### src/rtl/i2c_slave_rx_frontend.sv
// rtl/i2c_slave_rx_frontend.sv - I2C slave receive front end: sync, deglitch, START/STOP detect, byte shifter
// Feeds the slave control FSM with condition pulses and completed bytes; armed by byte_receiver_enable.
module i2c_slave_rx_frontend #(
   parameter int SYNC_STAGES = 2,
   parameter int FILTER_LEN  = 3
) (
   input  logic       CLK,
   input  logic       RST,
   input  logic       SCL_in,
   input  logic       SDA_in,
   input  logic       byte_receiver_enable,
   output logic       scl_f,
   output logic       sda_f,
   output logic       scl_rise,
   output logic       scl_fall,
   output logic       Start_Condition,
   output logic       Stop_Condition,
   output logic       bus_busy,
   output logic [7:0] received_byte,
   output logic       done_receiving
);

   localparam int CW = (FILTER_LEN > 1) ? $clog2(FILTER_LEN) : 1;
   localparam logic [CW-1:0] FL_M1 = CW'(FILTER_LEN - 1);

   typedef enum logic {R_IDLE = 1'b0, R_SHIFT = 1'b1} rx_state_e;

   // Index 0 is SCL, index 1 is SDA.
   logic [1:0]             raw_pins;
   logic [SYNC_STAGES-1:0] sync_q [2];
   logic [CW-1:0]          fcnt_q [2];
   logic [1:0]             filt_q;
   logic [1:0]             prev_q;

   logic scl_rise_q, scl_fall_q, start_q, stop_q, busy_q;
   logic scl_rise_d, scl_fall_d, start_d, stop_d, scl_held_d;

   rx_state_e  rx_state_q;
   logic [2:0] bit_cnt_q;
   logic [6:0] sh_q;
   logic [7:0] rx_byte_q;
   logic       done_q;
   logic       rearm_ok_q;

   assign raw_pins = {SDA_in, SCL_in};

   always_ff @(posedge CLK or negedge RST) begin
      if (!RST) begin
         for (int i = 0; i < 2; i++) begin
            sync_q[i] <= '1;
            fcnt_q[i] <= '0;
         end
         filt_q <= 2'b11;
         prev_q <= 2'b11;
      end else begin
         for (int i = 0; i < 2; i++) begin
            sync_q[i] <= {sync_q[i][SYNC_STAGES-2:0], raw_pins[i]};
            // A level is accepted only after FILTER_LEN consecutive disagreeing samples.
            if (sync_q[i][SYNC_STAGES-1] != filt_q[i]) begin
               if (fcnt_q[i] == FL_M1) begin
                  filt_q[i] <= sync_q[i][SYNC_STAGES-1];
                  fcnt_q[i] <= '0;
               end else begin
                  fcnt_q[i] <= fcnt_q[i] + CW'(1);
               end
            end else begin
               fcnt_q[i] <= '0;
            end
         end
         prev_q <= filt_q;
      end
   end

   // SCL stable high across both cycles rules out simultaneous SCL/SDA changes.
   assign scl_held_d = prev_q[0] & filt_q[0];
   assign scl_rise_d = ~prev_q[0] & filt_q[0];
   assign scl_fall_d = prev_q[0] & ~filt_q[0];
   assign start_d    = scl_held_d & prev_q[1] & ~filt_q[1];
   assign stop_d     = scl_held_d & ~prev_q[1] & filt_q[1];

   always_ff @(posedge CLK or negedge RST) begin
      if (!RST) begin
         scl_rise_q <= 1'b0;
         scl_fall_q <= 1'b0;
         start_q    <= 1'b0;
         stop_q     <= 1'b0;
         busy_q     <= 1'b0;
      end else begin
         scl_rise_q <= scl_rise_d;
         scl_fall_q <= scl_fall_d;
         start_q    <= start_d;
         stop_q     <= stop_d;
         if (start_d) begin
            busy_q <= 1'b1;
         end else if (stop_d) begin
            busy_q <= 1'b0;
         end
      end
   end

   always_ff @(posedge CLK or negedge RST) begin
      if (!RST) begin
         rx_state_q <= R_IDLE;
         bit_cnt_q  <= 3'd0;
         sh_q       <= 7'd0;
         rx_byte_q  <= 8'h00;
         done_q     <= 1'b0;
         rearm_ok_q <= 1'b1;
      end else begin
         done_q <= 1'b0;
         if (!byte_receiver_enable) begin
            rearm_ok_q <= 1'b1;
         end
         if (start_q) begin
            bit_cnt_q  <= 3'd0;
            sh_q       <= 7'd0;
            rx_state_q <= byte_receiver_enable ? R_SHIFT : R_IDLE;
         end else if (stop_q) begin
            bit_cnt_q  <= 3'd0;
            rx_state_q <= R_IDLE;
         end else begin
            case (rx_state_q)
               R_IDLE: begin
                  if (byte_receiver_enable && rearm_ok_q) begin
                     bit_cnt_q  <= 3'd0;
                     rx_state_q <= R_SHIFT;
                  end
               end
               R_SHIFT: begin
                  if (!byte_receiver_enable) begin
                     bit_cnt_q  <= 3'd0;
                     rx_state_q <= R_IDLE;
                  end else if (scl_rise_q) begin
                     sh_q <= {sh_q[5:0], filt_q[1]};
                     if (bit_cnt_q == 3'd7) begin
                        rx_byte_q  <= {sh_q, filt_q[1]};
                        done_q     <= 1'b1;
                        bit_cnt_q  <= 3'd0;
                        rx_state_q <= R_IDLE;
                        rearm_ok_q <= 1'b0;
                     end else begin
                        bit_cnt_q <= bit_cnt_q + 3'd1;
                     end
                  end
               end
               default: rx_state_q <= R_IDLE;
            endcase
         end
      end
   end

   assign scl_f           = filt_q[0];
   assign sda_f           = filt_q[1];
   assign scl_rise        = scl_rise_q;
   assign scl_fall        = scl_fall_q;
   assign Start_Condition = start_q;
   assign Stop_Condition  = stop_q;
   assign bus_busy        = busy_q;
   assign received_byte   = rx_byte_q;
   assign done_receiving  = done_q;

endmodule
### config.mk
export PLATFORM = ihp-sg13g2
export DESIGN_NAME = i2c_slave_rx_frontend
export DESIGN_NICKNAME = d
export VERILOG_FILES = /design/src/rtl/i2c_slave_rx_frontend.sv
export SDC_FILE = /design/constraint.sdc
export NUM_CORES = 1
export LEC_CHECK = 0
export BUFFER_PORTS_ARGS = -buffer_cell sg13g2_buf_2
export CAP_MARGIN = 10
export CORE_AREA = 18 18 95 98
export CTS_BUF_LIST = sg13g2_buf_4 sg13g2_buf_8
export CTS_CLUSTER_DIAMETER = 100
export CTS_CLUSTER_SIZE = 5
export DETAILED_ROUTE_END_ITERATION = 10
export DIE_AREA = 0 0 113 116
export PLACE_DENSITY = 0.69
export RECOVER_POWER = 25
export SLEW_MARGIN = 20
export SYNTH_ARGS = -nofsm -noshare
export SYNTH_HDL_FRONTEND = slang
export SYNTH_SLANG_ARGS = --single-unit
### constraint.sdc
create_clock -name CLK -period 1.5 [get_ports CLK]
set_input_delay 0.3 -clock CLK [delete_from_list [all_inputs] [get_ports CLK]]
set_output_delay 0.3 -clock CLK [all_outputs]
set_load 0.005 [all_outputs]
## After elaboration in Yosys (flattened, before gate mapping)

Cells that the tools add are included.

- Register bits after elaboration: 38
- Input bits: 5
- Logic and storage cells: 92

- Add/sub/neg operators: 3
- Equal/unequal tests: 8
- Multiplexer cells: 39
- Bitwise logic cells: 14
- Reduce and logical (&&, ||, !) cells: 10

Operators with widths:

| cell | count |
|---|---|
| $mux W7 | 5 |
| $mux W1 | 22 |
| $mux W3 | 6 |
| $mux W2 | 4 |
| $reduce_bool A2 Y1 | 4 |
| $and A1 B1 Y1 | 7 |
| $not A1 Y1 | 7 |
| $pmux W3 S2 | 1 |
| $reduce_and A2 Y1 | 3 |
| $reduce_and A6 Y1 | 1 |
| $ne A5 B5 Y1 const B | 1 |
| $add A2 B1 Y2 const B | 2 |
| $eq A2 B2 Y1 const B | 2 |
| $ne A4 B4 Y1 const B | 1 |
| $reduce_and A4 Y1 | 1 |
| $add A3 B1 Y3 const B | 1 |
| $eq A3 B3 Y1 const B | 1 |
| $ne A1 B1 Y1 | 2 |
| $ne A2 B2 Y1 const B | 1 |
| $pmux W1 S2 | 1 |
| $logic_and A1 B1 Y1 | 1 |

## Logic depth before layout (Yosys ltp)

Gate-level depths: netlist (run 1).

- Depth in word-level cells: 7
- Depth in mapped cells: 4
- Mapped depth without buffers: 4

## Worst setup path after synthesis (run 1)

No wires, ideal clock.

- Path type: input port to flip-flop
- From: input byte_receiver_enable
- To: register rx_byte_q[0], in the netlist received_byte[0]
- Library setup time: 122 ps
- Data arrival time: 875 ps
- Data required time: 1378 ps
- Setup slack: 503 ps
- Cell stages on the path: 4
- Cell sequence: nand3b_1 -> nor3_1 -> buf_4 -> mux2_1

- Longest elaborated chain between the ends: 1

RTL lines:

| item | RTL line | text |
|---|---|---|
| start: declaration | 11 | `input logic byte_receiver_enable,` |
| $reduce_and A6 Y1 (no line) | - |  |
| end signal: assignment | 136 | `rx_byte_q <= {sh_q, filt_q[1]};` |
| end: declaration | 41 | `logic [7:0] rx_byte_q;` |

No other way between the ends.
A chain may end at the register's enable or synchronous reset.

## Worst setup path in the final report (run 1)

- From: register stop_q, in the netlist Stop_Condition
- To: register rx_byte_q[4], in the netlist received_byte[4]

- Longest elaborated chain between the ends: 2

RTL lines:

| item | RTL line | text |
|---|---|---|
| start: declaration | 35 | `logic scl_rise_q, scl_fall_q, start_q, stop_q, busy_q;` |
| start signal: assignment | 92 | `stop_q <= stop_d;` |
| $not A1 Y1 (no line) | - |  |
| $reduce_and A6 Y1 (no line) | - |  |

No other way between the ends.

==> flow_metrics.py, run 1 <==
metrics = {
    "placed_design": {
        "pre_cts_ws_ps": 149.3,
        "gp_congestion": 0.4717,
        "dp_hpwl_um": 2852,
        "io_buffers": 20,
    },
    "grt": {
        "grt_pass1_vias": 978,
        "gr-total-overflow": 0,
        "grt_pass1_wl_um": 6422,
        "antenna_found_initial": 0,
        "grt_max_degree": 9,
        "gr-usage-all-layers_pct": 4.674,
    },
    "synth": {
        "synth_top_cell_area_share_pct": 70.52,
        "synth_most_common_cell": "dfrbpq_1",
        "synth_largest_area_cell": "dfrbpq_1",
        "synthCells": 115,
        "synthFlopType": "dfrbpq_1",
        "synth_cell_types": 21,
        "ys_seq_area_share_pct": 70.52,
        "synth_common_cells": "dfrbpq_1, inv_1, mux2_1",
        "syn_area_per_cell_um2": 22.96,
        "synth_fp_nets": 120,
        "ys_ff_latch": 38,
        "syn_area_mm2": 0.002640,
        "ys_warn_count": 1,
        "yosys-top-cells-area": "dfrbpq_1, mux2_1, inv_1",
    },
    "floorplan": {
        "die_w_um": 113,
        "taps": 0,
        "core_mm2": 0.005770,
        "start_util_pct": 45.75,
        "dieArea_mm2": 0.01311,
        "die_height_um": 116,
        "rows": 20,
        "io_pins": 21,
    },
    "setup_path": {
        "crit_fanout": 8,
        "crit_start": "Stop_Condition$_DFF_PN0_",
        "worstSetupStartpointType": "flop",
        "max_stage_delay_ps": 310,
        "critPathSlowestCell": "nor3_1",
        "crit_buf_inv": 1,
        "worstPathCellList": "nand3b_1 -> nor3_1 -> buf_8 -> mux2_1",
        "crit_required_ps": 1610,
        "reg2reg_from": "Stop_Condition$_DFF_PN0_",
        "cp.arrival_ps": 1280,
        "critPathKind": "reg2reg",
        "cp-end-kind": "flop",
        "critical-path-top-delay-family": "simple AND/OR/NAND/NOR gates",
    },
    "timing": {
        "finalCritPeriodShare_pct": 78.38,
        "setup_viol": 0,
        "max_slew_margin_pct": 85.85,
        "rsz0062_at_grt": "no",
        "drv_fanout": 0,
        "slew_violations": 0,
        "period_minus_slack_ps": 1176,
        "fin_tns_setup_ps": 0,
        "finalWorstSetupSlack_ps": 324.4,
        "fmax_mhz": 850.6,
        "worstMarginPinSlew_ps": 354.8,
        "hold_viol_final": 0,
        "fin_skew_ps": 3.487,
    },
    "clock_tree": {
        "cts_tree": "built",
        "clkSinkCount": 38,
        "holdBufCountCts": 0,
        "clk_pin_slew_ps": 40,
        "postCtsSetupRepairBufs": 0,
        "post_cts_resized": 0,
        "cts_buffer_depth": 2,
        "cts_htree_levels": 3,
        "cts_buffers": 9,
        "clk-insertion-delay-late_ps": 220,
        "root_buffer": "buf_4",
    },
    "hold_path": {
        "hold_path_class": "in2reg",
        "worstHoldStart": "SDA_in",
    },
    "status": {
        "status": "finished, final reports clean",
    },
    "route": {
        "via_per_inst": 6.170,
        "routed-via-count": 944,
        "drc": 0,
        "wl_per_cell_um": 25.46,
        "drt-pass1-iter-count": 4,
        "drtIter0Drc": 87,
        "routed_wl_um": 3896,
        "antenna_left": 0,
    },
    "power": {
        "power_frac_comb_pct": 12.3,
        "p_sw_w": 0.0004859,
        "p_per_area_mw_per_mm2": 830.5,
        "internal_power_w": 0.002023,
        "pwr-share-clk_pct": 17.7,
        "ir_drop_mv": 5.471,
        "power.leakage_nw": 188.3,
        "sw_frac_of_total_pct": 19.37,
        "pwr-share-seq_pct": 70.1,
    },
    "cells_and_area": {
        "fillers": 312,
        "n_antenna_cell": 0,
        "drive_gt1_share_pct": 19.61,
        "area_delta_synth_final_pct": 14.43,
        "fin_util_pct": 52.36,
        "nets": 158,
    },
    "flow_run": {
        "cap_violations": 0,
    },
}
worst paths after layout:
path                                           endpoint  slack [ps]  depth (start not counted)
max                        received_byte[4]$_DFFE_PN0P_         320                          4
min                                 sync_q[0]$_DFF_PN1_         190                          2
max reg2reg                received_byte[4]$_DFFE_PN0P_         320                          4
min reg2reg                         sync_q[3]$_DFF_PN1_         200                          0
max in group asynchronous            scl_rise$_DFF_PN0_         750                          3
min in group asynchronous         filt_q[1]$_DFFE_PN1P_         350                          1
area by class of cell:
type	count	area (um2)	area share, %
Sequential cell	38	1862	61.62
Multi-Input combinational cell	58	665.9	22.04
Timing Repair Buffer	28	254.0	8.408
Clock buffer	9	130.6	4.324
Inverter	18	97.98	3.243
Clock inverter	2	10.89	0.3604
layer usage:
metal   global-route usage, %  vias up  wire length (um)
Metal5                      0        -                 0
Metal4                      0        0                50
Metal3                  6.941       16              1637
Metal2                  12.28      428              2208
Metal1                      -      500                 -
power groups by stage:
stage / logic (W) / clock network, W / registers [W]
final: 0.000307 / 0.000443 / 0.00176
after global routing: 0.000354 / 0.000491 / 0.00178
after CTS: 0.000313 / 0.000454 / 0.00176
after detailed placement: 0.000310 / 0 / 0.00177
after global placement: 0.000292 / 0 / 0.00177
after floorplan: 0.000180 / 0 / 0.00175
through the flow:
step	area, um2	power, W	hold WS [ps]	cells
detailed placement	2881	0.002084	186.3	142
global route	3021	0.002629	165.7	153
global placement	2881	0.002057	183.9	142
CTS	3023	0.002526	175.6	153
floorplan	2640	0.001927	183.6	115
finish	3021	0.002509	185.6	153
layout by cell type (no fill, tap or decap), types with 2 or more instances in the layout:
cell,n
o21ai_1,3
inv_1,20
nor2_1,2
a21oi_1,5
nand2b_1,3
nor3_1,5
nor4_1,4
a22oi_1,7
nor2b_1,5
and2_1,4
mux2_1,10
xnor2_1,2
buf_1,8
dfrbpq_1,38
buf_4,9
a21o_1,2
buf_2,19
cells by family after synthesis:
group | Yosys count | share of synthesized area, %
XOR/XNOR | 2 | 1.100
AND/OR/NAND/NOR | 29 | 10.65
AO/OA/AOI/OAI | 17 | 6.589
buffers and inverters | 19 | 4.262
multiplexers | 10 | 6.874
flip-flops | 38 | 70.52
worst register-to-register path, delay by kind of cell (launching register included):
family / cells / stage delay [ps]
multiplexers: 1 / 160
buffers and inverters: 1 / 170
flip-flops: 1 / 210
AND/OR/NAND/NOR: 2 / 530
state kept, by name, indices dropped and copies added, names as in the netlist:
signal,count
received_byte,8
sh_q,7
fcnt_q,4
sync_q,4
bit_cnt_q,3
filt_q,2
prev_q,2
Start_Condition,1
Stop_Condition,1
bus_busy,1
done_receiving,1
rearm_ok_q,1
rx_state_q,1
scl_fall,1
scl_rise,1
Note: power is estimated with default switching activity, not from simulation.
==> run 2, diff against run 1 <==
Clock period 1.5 ns to 1.23 ns, I/O delays scaled along.
==> flow_metrics.py, run 2 (synthesized netlist as in run 1, its figures left out) <==
metrics = {
    "timing": {
        "rsz0062_at_grt": "no",
        "period_minus_slack_ps": 1084,
        "holdWs_ps": 132.3,
        "worstMarginPinSlew_ps": 331.9,
        "max_slew_margin_pct": 86.76,
        "finalWorstSetupSlack_ps": 146.5,
        "fin_skew_ps": 3.126,
        "slew_violations": 0,
        "setup_viol": 0,
        "drv_fanout": 0,
        "finalCritPeriodShare_pct": 88.09,
        "hold_viol_final": 0,
        "fin_tns_setup_ps": 0,
        "fmax_mhz": 922.9,
    },
    "cells_and_area": {
        "final_common_cell": "dfrbpq_1",
        "n_antenna_cell": 0,
        "drive_gt1_share_pct": 20.65,
        "layout_common_cells": "dfrbpq_1, buf_2, inv_1",
        "area_delta_synth_final_pct": 15.12,
        "largest_reg_flops": 8,
        "nets": 160,
        "fin_area_mm2": 0.003039,
    },
    "floorplan": {
        "die_w_um": 113,
        "start_util_pct": 45.75,
        "dieArea_mm2": 0.01311,
        "core_mm2": 0.005770,
        "io_pins": 21,
        "die_height_um": 116,
        "taps": 0,
        "rows": 20,
    },
    "clock_tree": {
        "holdBufCountCts": 0,
        "clk-insertion-delay-late_ps": 220,
        "cts_buffer_depth": 2,
        "root_buffer": "buf_4",
        "cts_buffers": 9,
        "clk_pin_slew_ps": 40,
        "clkSinkCount": 38,
        "cts_tree": "built",
        "postCtsSetupRepairBufs": 0,
        "cts_htree_levels": 3,
        "post_cts_resized": 0,
    },
    "hold_path": {
        "worstHoldStart": "SCL_in",
        "hold_depth": 2,
        "min_to": "sync_q[2]$_DFF_PN1_",
        "hold_path_class": "in2reg",
    },
    "route": {
        "drtIter0Drc": 53,
        "wl_per_cell_um": 23.21,
        "routed-via-count": 923,
        "via_per_inst": 5.955,
        "drt-pass1-iter-count": 4,
        "routed_wl_um": 3597,
        "antenna_left": 0,
        "drc": 0,
    },
    "setup_path": {
        "cp.arrival_ps": 1180,
        "crit_fanout": 8,
        "critical-path-top-delay-family": "buffers and inverters",
        "critPathKind": "reg2reg",
        "worstPathCellList": "nand3b_1 -> buf_1 -> nor3_2 -> buf_1 -> a22oi_1 -> inv_1",
        "crit_required_ps": 1330,
        "crit_buf_inv": 3,
        "worstSetupStartpointType": "flop",
        "r2r_cells": 6,
        "critPathSlowestCell": "dfrbpq_1",
        "cp_common_cell": "buf_1",
        "r2r-end": "sh_q[0]$_DFFE_PN0P_",
        "reg2reg_from": "Stop_Condition$_DFF_PN0_",
        "cp-end-kind": "flop",
        "regToRegSetupSlack_ps": 150,
        "max_stage_delay_ps": 210,
    },
    "power": {
        "totalPowerFinal_w": 0.003040,
        "pwr-share-clk_pct": 17.4,
        "p_per_area_mw_per_mm2": 1000,
        "pwr-share-seq_pct": 70.5,
        "ir_drop_mv": 7.800,
        "p_sw_w": 0.0005705,
        "sw_frac_of_total_pct": 18.77,
        "power.leakage_nw": 187.0,
        "power_frac_comb_pct": 12.1,
        "internal_power_w": 0.002470,
    },
    "placed_design": {
        "placed_cell_area_mm2": 0.002907,
        "dp_hpwl_um": 2682,
        "pre_cts_ws_ps": 68.83,
        "io_buffers": 20,
        "gp_congestion": 0.4716,
    },
    "grt": {
        "grt_max_degree": 9,
        "grt_pass1_vias": 982,
        "gr-total-overflow": 0,
        "antenna_found_initial": 0,
        "grt_pass1_wl_um": 5810,
        "gr-usage-all-layers_pct": 4.134,
    },
    "flow_run": {
        "cap_violations": 0,
    },
    "status": {
        "status": "finished, final reports clean",
    },
}
-- run 2: changes by cell type in the layout (fill, tap and decap cells not counted) --
cell,previous run,this run
buf_2,19,21
-- run 2: metrics by stage --
stage | utilization [%] | std cells
2_1_floorplan | - | 115
3_3_place_gp | 50.38 | 144
3_5_place_dp | 50.38 | 144
4_1_cts | 52.83 | 155
5_1_grt | 52.67 | 155
6_report | 52.67 | 155
-- run 2: layer usage --
layer   part of all wire, %  vias up  wire (um)  global-route usage (%)
Metal3                   44       17       1579                   6.801
Metal5                    0        -          0                       0
Metal4                  1.0        0         37                       0
Metal1                    -      500          -                       -
Metal2                   55      406       1980                   10.03
-- run 2: cell type report --
cell class,count,area [um2]
Clock buffer,9,130.6
Clock inverter,2,10.89
Fill cell,314,2731
Inverter,18,97.98
Multi-Input combinational cell,58,665.9
Sequential cell,38,1862
Timing Repair Buffer,30,272.2
-- run 2: power groups by stage --
stage / logic, W / clock network (W) / registers, W
after detailed placement: 0.000376 / 0 / 0.00216
after global routing: 0.000427 / 0.000591 / 0.00217
after CTS: 0.000379 / 0.000551 / 0.00214
final: 0.000368 / 0.000530 / 0.00214
after floorplan: 0.000220 / 0 / 0.00213
after global placement: 0.000362 / 0 / 0.00215
-- run 2: worst max path at each step --
stage	start	end	slack [ps]	depth (start not counted)
2_1_floorplan	byte_receiver_enable	received_byte[0]$_DFFE_PN0P_	290	4
3_3_place_gp	byte_receiver_enable	received_byte[3]$_DFFE_PN0P_	100	5
3_5_place_dp	byte_receiver_enable	received_byte[3]$_DFFE_PN0P_	70	5
4_1_cts	scl_rise$_DFF_PN0_	received_byte[6]$_DFFE_PN0P_	130	4
5_1_grt	Stop_Condition$_DFF_PN0_	sh_q[0]$_DFFE_PN0P_	20	6
6_report	Stop_Condition$_DFF_PN0_	sh_q[0]$_DFFE_PN0P_	150	6
